==> config.mk <==
export PLATFORM = ihp-sg13g2
export DESIGN_NAME = count_capture_fifo
export DESIGN_NICKNAME = d
export VERILOG_FILES = /design/src/rtl/count_capture_fifo.sv
export SDC_FILE = /design/constraint.sdc
export NUM_CORES = 1
export LEC_CHECK = 0
export ABC_AREA = 1
export BUFFER_PORTS_ARGS = -buffer_cell sg13g2_buf_4
export CAP_MARGIN = 5
export CORE_ASPECT_RATIO = 0.9
export CORE_UTILIZATION = 39
export DETAILED_ROUTE_END_ITERATION = 7
export PLACE_DENSITY = 0.65
export SLEW_MARGIN = 20
export SYNTH_ARGS = -nofsm -noshare
export SYNTH_HDL_FRONTEND = slang
export SYNTH_SLANG_ARGS = --single-unit
==> constraint.sdc <==
create_clock -name clk -period 2.22 [get_ports clk]
set_input_delay 0.222 -clock clk [delete_from_list [all_inputs] [get_ports clk]]
set_output_delay 0.222 -clock clk [all_outputs]
set_load 0.01 [all_outputs]
==> src/rtl/count_capture_fifo.sv <==
// count_capture_fifo: snapshots a live counter value into a small
// first-word-fall-through FIFO on each capture strobe. A consumer drains the
// FIFO through a valid/ready handshake.
// Optional build macro COUNT_CAPTURE_FIFO_OVF_STICKY_EN makes overflow
// sticky until reset; otherwise it is a one-cycle pulse per dropped capture.
module count_capture_fifo #(
  parameter int DATA_W = 4,
  parameter int DEPTH  = 4,
  parameter int AW     = 2
) (
  input  logic              clk,
  input  logic              reset,
  input  logic [DATA_W-1:0] din,
  input  logic              capture,
  output logic [DATA_W-1:0] dout,
  output logic              dout_valid,
  input  logic              dout_ready,
  output logic [AW:0]       level,
  output logic              full,
  output logic              empty,
  output logic              overflow
);

  localparam logic [AW:0] LVL_FULL = (AW+1)'(DEPTH);

  logic [DATA_W-1:0] mem_q [DEPTH];
  logic [AW-1:0]     wr_ptr_q, wr_ptr_d;
  logic [AW-1:0]     rd_ptr_q, rd_ptr_d;
  logic [AW:0]       level_q, level_d;
  logic              ovf_q, ovf_d;
  logic              push, pop, drop;

  assign empty      = (level_q == '0);
  assign full       = (level_q == LVL_FULL);
  assign dout_valid = !empty;
  assign dout       = empty ? '0 : mem_q[rd_ptr_q];
  assign level      = level_q;
  assign overflow   = ovf_q;

  // A pop in the same cycle frees a slot, so a full FIFO may still accept.
  assign pop  = dout_valid && dout_ready;
  assign push = capture && (!full || pop);
  assign drop = capture && full && !pop;

  // Next-state for pointers, occupancy and the overflow flag.
  always_comb begin
    wr_ptr_d = wr_ptr_q;
    rd_ptr_d = rd_ptr_q;
    level_d  = level_q;
    if (push) wr_ptr_d = wr_ptr_q + AW'(1);
    if (pop)  rd_ptr_d = rd_ptr_q + AW'(1);
    case ({push, pop})
      2'b10:   level_d = level_q + (AW+1)'(1);
      2'b01:   level_d = level_q - (AW+1)'(1);
      default: level_d = level_q;
    endcase
`ifdef COUNT_CAPTURE_FIFO_OVF_STICKY_EN
    ovf_d = ovf_q || drop;
`else
    ovf_d = drop;
`endif
  end

  // Control state with synchronous active-low reset.
  always_ff @(posedge clk) begin
    if (!reset) begin
      wr_ptr_q <= '0;
      rd_ptr_q <= '0;
      level_q  <= '0;
      ovf_q    <= 1'b0;
    end else begin
      wr_ptr_q <= wr_ptr_d;
      rd_ptr_q <= rd_ptr_d;
      level_q  <= level_d;
      ovf_q    <= ovf_d;
    end
  end

  // Storage array; contents need no reset since dout is gated when empty.
  always_ff @(posedge clk) begin
    if (reset && push) mem_q[wr_ptr_q] <= din;
  end

endmodule

==> qor.yml, run 1 <==
layout:
  final_nets: 205
  area_growth_syn_to_layout_pct: 20.75
  antenna_cells_inserted: 0
  layout_common_cells: "26 x dfrbpq_1, 26 x tiehi, 25 x nand2_1"
  drive_above_1_share_pct: 15.23
  num-fill-cells: 338
  stdcell_area_sq_mm: 0.002798
  fin_cells: 197
route:
  num_vias: 1065
  wl_metal4_um: 165
  viasPerCell: 5.406
  dr.pass1.iters: 4
  wl_per_cell_um: 20.22
  ant_nets: 0
  drc: 0
  wl_metal2_mm: 2.215
  dr.first_iter.drc_count: 59
  wl_mm: 3.983
  wl_metal3_mm: 1.602
grt:
  grt_usage_pct: 4.808
  grt.overflow.total: 0
  grt_max_degree: 9
  first_global_vias: 1096
  antenna_found_initial: 0
  grt_pass1_wl_mm: 6.674
synthesis:
  yosysTopAreaCellShare_pct: 54.97
  synth_seq_cells: 26
  synth_top_cell_by_area: "dfrbpq_1"
  synthCells: 149
  avgSynthCellArea_sq_um: 15.55
  synth_area_leaders: "dfrbpq_1 55%, o21ai_1 8.2%, nand2_1 7.8%"
  ys_types: 20
  syn_area_sq_mm: 0.002317
  synth-warning-count: 1
  ys_seq_area_share_pct: 54.97
sta:
  rsz0062_at_grt: "no"
  max_clock_freq_mhz: 763.9
  finalCritPeriodShare_pct: 58.97
  finalCriticalPeriod_ns: 1.309
  slew_viol_final: 0
  hold_viol: 0
  setup_viol_count_final: 0
  slew_headroom_pct: 84.83
  fin_tns_setup_ns: 0
  finClkSkew_ns: 0.0008114
  drv_fanout: 0
  worst_pin_slew_ns: 0.3804
floorplan:
  core_area_sq_mm: 0.005487
  fp-row-count: 18
  dieHeight_um: 108.1
  n_tap_cell: 0
  die_area_sq_mm: 0.01257
  die_w_um: 116.2
  io-pin-count: 19
  start_util_pct: 42.23
cts:
  cts_tree: "built"
  cts_sinks: 26
  cts_buffers: 5
  clk_latency_ns: 0.19
  cts-root-buf: "buf_4"
  cts_resized: 0
  clock_path_buffers: 2
  clk_transition_reported_paths_ns: 0.05
  ctsHtreeMaxLevel: 2
  postCtsSetupBuffers: 0
  cts_hold_buffers: 0
place:
  dpl_cell_area_sq_mm: 0.002714
  hpwl_mm: 3.149
  dp.cells: 190
  finalWeightedCongestion: 0.4463
  portBuffers: 18
worst_setup_path:
  cp_num_cells: 6
  r2r_cells: 6
  crit_fanout: 7
  reg2reg_slack_ns: 0.96
  worst_path_max_delay_cell: "dfrbpq_1"
  crit_family: "buffers and inverters"
  crit_required_ns: 2.00
  regToRegStartpoint: "level[0]"
  worst-endpoint-arrival_ns: 1.09
  crit_chain: "inv_1 > buf_1 > a21oi_1 > o21ai_1 > a21oi_1 > buf_4"
  cp-start-kind: "flip-flop"
  cp-end-kind: "primary output"
  worstSetupPathType: "reg2out"
  crit-reg2reg-capture: "mem_q[2][3]"
  path_buf_inv: 3
  cp_slowest_stage_delay_ns: 0.24
  endpoint: "dout[2]"
  crit_path_frequent_cell: "a21oi_1"
worst_hold_path:
  hold_path.class: "in2reg"
power:
  ir_drop_uv: 5155
  p_leak_nw: 177.8
  p_per_area_mw_per_mm2: 432.9
flow_run:
  cap_violations: 0
status:
  status: "finished clean"
## worst min-delay path, cell delays in order
cell and delay, ns:
buf_4 0.07, nand2_1 0.04, nor2b_1 0.03
## routing by layer
metal,up-vias,track usage (%),share of wire (%)
Metal1,572,-,-
Metal2,466,12.55,56
Metal3,27,7.175,40
Metal4,0,0.2227,4.1
Metal5,-,0,0
## state kept, by name, indices dropped and copies added (netlist names), named ones only
name and cells:
level 3, mem_q 16, overflow 1, rd_ptr_q 2
wr_ptr_q 2
## worst min path at each step
stage,startpoint,to,cells past startpoint
2_1_floorplan,wr_ptr_q[0],wr_ptr_q[0],2
3_3_place_gp,mem_q[1][2],mem_q[1][2],2
6_report,reset,level[2],3
4_1_cts,reset,level[2],3
3_5_place_dp,mem_q[0][1],mem_q[0][1],2
5_1_grt,reset,level[2],3
## kinds of logic (layout without fill, tap and decap cells)
logic type | count (synthesis) | in the layout | share of synthesized area, %
compound gates | 31 | 31 | 12.14
xor+xnor | 1 | 1 | 0.6265
buf+inv | 24 | 47 | 7.283
flops | 26 | 26 | 54.97
mux | 1 | 1 | 0.8614
other cells | 1 | 26 | 0.3132
simple gates | 65 | 65 | 23.81
## cells in the mapped netlist, drive strengths merged
master and n:
a21oi 10, buf 4, dfrbpq 26, inv 20, mux2 1, nand2 28, nand2b 9, nand3 12
nand4 1, nor2 7, nor2b 2, nor3 6, o21ai 21, tiehi 1, xnor2 1
## report_power, final
group | total (mW) | internal [mW] | switching [mW]
logic | 0.238 | 0.113 | 0.125
registers | 0.788 | 0.753 | 0.0357
clock network | 0.185 | 0.0860 | 0.0992
total | 1.21 | 0.952 | 0.260
## stage by stage
stage | hold slack, ns | worst slack (ns) | util (%) | total power [mW]
2_1_floorplan | 0.2644 | 1.279 | - | 0.9325
6_report | 0.1905 | 0.9110 | 50.99 | 1.211
4_1_cts | 0.1813 | 0.8952 | 50.99 | 1.224
5_1_grt | 0.1749 | 0.7563 | 50.99 | 1.275
3_3_place_gp | 0.2780 | 1.015 | 49.47 | 1.026
3_5_place_dp | 0.2815 | 0.9705 | 49.47 | 1.036
## area by class of cell
class / count / area, sq um / area share, %
clock buffers: 5 / 72.58 / 2.594
inverters: 20 / 108.9 / 3.891
tie cells: 26 / 188.7 / 6.744
multi-input cells: 98 / 867.3 / 31.00
clock inverters: 2 / 10.89 / 0.3891
repair buffers: 20 / 275.8 / 9.857
flip-flops and latches: 26 / 1274 / 45.53
(Power assumes the default switching activity.)
==> inputs of run 2 (changes only) <==
==> constraint.sdc (replaced) <==
create_clock -name clk -period 1.3 [get_ports clk]
set_input_delay 0.13 -clock clk [delete_from_list [all_inputs] [get_ports clk]]
set_output_delay 0.13 -clock clk [all_outputs]
set_load 0.01 [all_outputs]
==> run 2 against run 1 <==
Global-route usage is 0.24 points lower; clock power up 71%; final cell count increased by 1.5%; critical path depth unchanged; non-clock buffer count grew 3; clock-buffer cell count did not move; combinational power increased by 73%; critical path type unchanged; largest power group unchanged; highest routed layer unchanged.
==> qor.yml, run 2 (synthesis results as in run 1) <==
floorplan:
  die_area_sq_mm: 0.01257  # unchanged
  io-pin-count: 19  # unchanged
  n_tap_cell: 0  # unchanged
  core_area_sq_mm: 0.005487  # unchanged
  fp-row-count: 18  # unchanged
  dieHeight_um: 108.1  # unchanged
  die_w_um: 116.2  # unchanged
  start_util_pct: 42.23  # unchanged
route:
  wl_metal3_mm: 1.622  # +1.2%
  viasPerCell: 5.385  # -0.39%
  wl_per_cell_um: 20.38  # +0.78%
  dr.pass1.iters: 4  # unchanged
  wl_metal2_mm: 2.302  # +3.9%
  drc: 0  # unchanged
  dr.first_iter.drc_count: 92  # +56%
  ant_nets: 0  # unchanged
  num_vias: 1077  # +1.1%
  wl_mm: 4.075  # +2.3%
  wl_metal4_um: 151  # -8.5%
sta:
  hold_viol: 0  # unchanged
  finalCriticalPeriod_ns: 1.172
  layout_setup_ws_ns: 0.1278  # -0.7832 ns
  finalCritPeriodShare_pct: 90.17
  finClkSkew_ns: 0.002057  # +0.001246 ns
  drv_fanout: 0  # unchanged
  slew_headroom_pct: 92.57  # +7.7 points
  setup_viol_count_final: 0  # unchanged
  worst_pin_slew_ns: 0.1863  # -0.1941 ns
  whs_ns: 0.1068  # -0.08370 ns
  fin_tns_setup_ns: 0  # unchanged
  max_clock_freq_mhz: 853.1
  rsz0062_at_grt: "no"
  slew_viol_final: 0  # unchanged
grt:
  grt_max_degree: 9  # unchanged
  metal2_usage_pct: 12.44  # -0.11 points
  busiest_layer: "Metal2"
  grt_util_metal4_pct: 0  # -0.22 points
  grt_use_metal3_pct: 6.588  # -0.59 points
  grt.overflow.total: 0  # unchanged
  first_global_vias: 1030  # -6.0%
  antenna_found_initial: 0  # unchanged
  grt_pass1_wl_mm: 6.314  # -5.4%
  grt_usage_pct: 4.568  # -0.24 points
layout:
  area_growth_syn_to_layout_pct: 22.40
  final_nets: 208  # +1.5%
  multiInputGateArea_sq_um: 867.3  # unchanged
  drive_above_1_share_pct: 16.50  # +1.3 points
  layout_common_cells: "26 x dfrbpq_1, 26 x tiehi, 25 x nand2_1, 25 x buf_4, 22 x inv_1"
  regArea_sq_mm: 0.001274  # unchanged
  top_register: "mem_q"
  antenna_cells_inserted: 0  # unchanged
  fin_cells: 200  # +1.5%
  largest_reg_flops: 16  # unchanged
  num-fill-cells: 326  # -3.6%
place:
  dp.cells: 191  # +0.53%
  post-place-ws_ns: 0.07744  # -0.8931 ns
  hpwl_mm: 3.142  # -0.24%
  portBuffers: 18  # unchanged
  finalWeightedCongestion: 0.4454  # -0.20%
status:
  status: "finished clean"
cts:
  clk_latency_ns: 0.19  # about the same
  clk_transition_reported_paths_ns: 0.05  # about the same
  cts_sinks: 26  # unchanged
  cts_buffers: 5  # unchanged
  cts-root-buf: "buf_4"
  ctsHtreeMaxLevel: 2  # unchanged
  cts_hold_buffers: 0  # unchanged
  cts_tree: "built"
  clock_path_buffers: 2  # unchanged
worst_setup_path:
  crit_fanout: 8  # +1
  worstSetupPathType: "reg2out"
  cp-start-kind: "flip-flop"
  crit_required_ns: 1.17  # -0.83 ns
  cp-end-kind: "primary output"
  worst-endpoint-arrival_ns: 1.04  # -0.05 ns
power:
  p_per_area_mw_per_mm2: 731.3  # +69%
  ir_drop_uv: 8365  # +62%
  total_power_mw: 2.074  # +71%
  p_leak_nw: 179.4  # +0.87%
worst_hold_path:
  hold_path.class: "in2reg"
flow_run:
  cap_violations: 0  # unchanged
## run 2: layout make-up
cell class	count	share of cell area, %
Timing Repair Buffer	23	11.07
Clock inverter	2	0.3839
Sequential cell	26	44.91
Inverter	20	3.839
Clock buffer	5	2.559
Tie cell	26	6.654
Multi-Input combinational cell	98	30.58
## run 2: worst paths after layout
| check | cells past startpoint | endpoint | start | slack [ns] |
|---|---|---|---|---|
| worst max-delay path | 6 | dout[3] | flip-flop | 0.13 |
| worst min register to register | 2 | mem_q[1][2] | mem_q[1][2] | 0.29 |
| worst max register to register | 8 | mem_q[1][1] | level[1] | 0.16 |
| worst min-delay path | 3 | level[2] | reset | 0.11 |
## run 2: per-layer routing
layer	up-vias	part of all wire, %
Metal2	471	56
Metal3	28	40
Metal1	578	-
Metal5	-	0
Metal4	0	3.7
## run 2: power by group
| group | switching, mW | total (mW) | internal, mW |
|---|---|---|---|
| Combinational | 0.214 | 0.411 | 0.197 |
| Clock | 0.170 | 0.317 | 0.147 |
| Sequential | 0.0607 | 1.35 | 1.29 |
## run 2: through the flow
step                area (sq um)  util (%)
floorplan                   2498         -
global placement            2722     49.60
detailed placement          2722     49.60
CTS                         2805     51.12
global route                2836     51.69
finish                      2836     51.69
## run 2: repair_timing
action	4_1_cts	5_1_grt
setup buffers	0	2
setup endpoints to repair	0	11
resized for setup	0	1
## run 2: worst max-delay path, stage by stage (launching register included)
cell,delay (ns)
dfrbpq_1,0.23
inv_1,0.11
buf_2,0.15
a21oi_1,0.10
o21ai_1,0.07
a21oi_1,0.08
buf_4,0.11
==> inputs of run 3 (changes only) <==
--- a/config.mk
+++ b/config.mk
@@ -9,9 +9,9 @@
 export BUFFER_PORTS_ARGS = -buffer_cell sg13g2_buf_4
 export CAP_MARGIN = 5
 export CORE_ASPECT_RATIO = 0.9
-export CORE_UTILIZATION = 39
+export CORE_UTILIZATION = 40
 export DETAILED_ROUTE_END_ITERATION = 7
-export PLACE_DENSITY = 0.65
+export PLACE_DENSITY = 0.66
 export SLEW_MARGIN = 20
 export SYNTH_ARGS = -nofsm -noshare
 export SYNTH_HDL_FRONTEND = slang
==> run 3 against run 2 <==
Core utilization rose by 0.19 points; first-iteration DRC count shrank 63%; power decreased by 0.51%; die area shrank 1.7%; critical endpoint is now dout[2]; combinational power fell by 2%; via count is 5.8% lower; sequential share of layout area up 0.38 points; largest cell class unchanged; wire length shrank 8.5%; global-route usage hardly changed; final cell count fell by 1.0%; hold slack worse by 0.012 ns; sequential power barely moved.
==> qor.yml, run 3 (synthesis results as in run 1) <==
status:
  status: "finished clean"
power:
  ir_drop_uv: 6655  # -20%
  switching_share_pct: 21.13  # -0.30 points
  p_per_area_mw_per_mm2: 733.7  # +0.33%
  total_power_mw: 2.063  # -0.51%
  clock_power_share_pct: 15.2  # about the same
  pwr-share-comb_pct: 19.6  # -0.2 points
  p_leak_nw: 173.4  # -3.3%
  seq_power_share_pct: 65.2  # +0.3 points
  p_sw_uw: 435.9  # -1.9%
  power.internal_mw: 1.627  # -0.13%
route:
  wl_per_cell_um: 18.83  # -7.6%
  num_vias: 1015  # -5.8%
  ant_nets: 0  # unchanged
  dr.first_iter.drc_count: 34  # -63%
  wl_mm: 3.729  # -8.5%
  drc: 0  # unchanged
  dr.pass1.iters: 4  # unchanged
  wl_metal2_mm: 1.979  # -14%
  wl_metal3_mm: 1.708  # +5.3%
  wl_metal4_um: 41  # -73%
  viasPerCell: 5.126  # -4.8%
cts:
  clk_transition_reported_paths_ns: 0.05  # about the same
  ctsHtreeMaxLevel: 2  # unchanged
  cts_resized: 0  # unchanged
  cts_buffers: 5  # unchanged
  clk_latency_ns: 0.19  # about the same
  clock_path_buffers: 2  # unchanged
  cts-root-buf: "buf_4"
  cts_tree: "built"
  cts_sinks: 26  # unchanged
layout:
  largest_reg_flops: 16  # unchanged
  multiInputGateArea_sq_um: 867.3  # unchanged
  num-fill-cells: 327  # +0.31%
  antenna_cells_inserted: 0  # unchanged
  layout_common_cells: "26 x dfrbpq_1, 26 x tiehi, 25 x nand2_1"
  drive_above_1_share_pct: 15.66  # -0.84 points
  regArea_sq_mm: 0.001274  # unchanged
  fin_cells: 198  # -1.0%
  top_register: "mem_q"
  stdcell_area_sq_mm: 0.002812  # -0.83%
  final_nets: 206  # -0.96%
  fin_util_pct: 51.87  # +0.19 points
  area_growth_syn_to_layout_pct: 21.38
worst_hold_path:
  hold_path.class: "in2reg"
  whs_path_depth: 3  # unchanged
  min-delay-start: "reset"
  hold_end: "level[2]"
sta:
  layout_setup_ws_ns: 0.1229  # -0.004838 ns
  finalCritPeriodShare_pct: 90.54  # +0.37 points
  fin_tns_setup_ns: 0  # unchanged
  slew_headroom_pct: 88.75  # -3.8 points
  hold_viol: 0  # unchanged
  setup_viol_count_final: 0  # unchanged
  whs_ns: 0.09477  # -0.01202 ns
  rsz0062_at_grt: "no"
  slew_viol_final: 0  # unchanged
  finClkSkew_ns: 0.003813  # +0.001756 ns
  worst_pin_slew_ns: 0.2821  # +0.09576 ns
  finalCriticalPeriod_ns: 1.177  # +0.004838 ns
  max_clock_freq_mhz: 849.6  # -0.41%
  drv_fanout: 0  # unchanged
grt:
  grt_pass1_wl_mm: 6.105  # -3.3%
  grt_usage_pct: 4.556  # -0.011 points
  first_global_vias: 1009  # -2.0%
  grt_max_degree: 9  # unchanged
  grt.overflow.total: 0  # unchanged
  antenna_found_initial: 0  # unchanged
place:
  portBuffers: 18  # unchanged
  post-place-ws_ns: 0.1214  # +0.04395 ns
  hpwl_mm: 3.005  # -4.3%
  dp.cells: 190  # -0.52%
  finalWeightedCongestion: 0.4869  # +9.3%
  dpl_cell_area_sq_mm: 0.002714  # -0.27%
floorplan:
  n_tap_cell: 0  # unchanged
  fp-row-count: 18  # unchanged
  dieHeight_um: 107.2  # -0.85%
  die_area_sq_mm: 0.01235  # -1.7%
  start_util_pct: 42.74  # +0.51 points
  io-pin-count: 19  # unchanged
  die_w_um: 115.2  # -0.88%
  core_area_sq_mm: 0.005421  # -1.2%
worst_setup_path:
  worstSetupPathType: "reg2out"
  cp-start-kind: "flip-flop"
  reg2reg_slack_ns: 0.13  # -0.03 ns
  worst-endpoint-arrival_ns: 1.05  # about the same
  cp-end-kind: "primary output"
  crit_path_frequent_cell: "a21oi_1"
  crit_required_ns: 1.17  # about the same
  crit-reg2reg-capture: "mem_q[2][2]"
  worst_path_max_delay_cell: "dfrbpq_1"
  cp_slowest_stage_delay_ns: 0.23  # about the same
  crit_fanout: 8  # unchanged
  r2r_cells: 6  # -2
  crit_chain: "inv_1 > buf_1 > a21oi_1 > o21ai_1 > a21oi_1 > buf_4"
  regToRegStartpoint: "level[0]"
flow_run:
  cap_violations: 0  # unchanged
## run 3: cell types whose count changed in the layout (fill, tap and decap cells not counted)
cell	before	now
buf_2	1	0
buf_4	25	24
## run 3: critical path: cells and delay by family (launching register included)
| family | cells | cell delay (ns) |
|---|---|---|
| buf+inv | 3 | 0.39 |
| flops | 1 | 0.23 |
| compound gates | 3 | 0.24 |
## run 3: worst max path at each step
stage	to	slack, ns	cells past startpoint
floorplan	mem_q[1][0]	0.36	7
global route	dout[0]	0.002	6
global placement	mem_q[0][1]	0.19	6
finish	dout[2]	0.12	6
detailed placement	mem_q[0][1]	0.12	6
CTS	dout[0]	0.1	6
## run 3: repair_timing
item                                    in CTS  in global routing
setup buffers                                0                  1
endpoints found under the setup margin       0                  2
hold buffers                                 0                  0
## run 3: power by group through the flow
stage / sequential, mW / combinational (mW) / clock, mW
3_5_place_dp: 1.36 / 0.405 / 0
3_3_place_gp: 1.36 / 0.395 / 0
4_1_cts: 1.35 / 0.407 / 0.331
6_report: 1.35 / 0.404 / 0.313
5_1_grt: 1.36 / 0.452 / 0.360
2_1_floorplan: 1.35 / 0.247 / 0
## run 3: layout make-up
cell class                      instances  share of cell area [%]
Clock buffer                            5                   2.581
Multi-Input combinational cell         98                   30.84
Timing Repair Buffer                   21                   10.32
Inverter                               20                   3.871
Tie cell                               26                   6.710
Clock inverter                          2                  0.3871
Sequential cell                        26                   45.29
## run 3: routing by layer
metal   share of wire [%]  vias up  global-route usage [%]
Metal5                  0        -                       0
Metal4                1.1        0                       0
Metal3                 46       10                   7.573
Metal2                 53      432                   11.26
Metal1                  -      573                       -
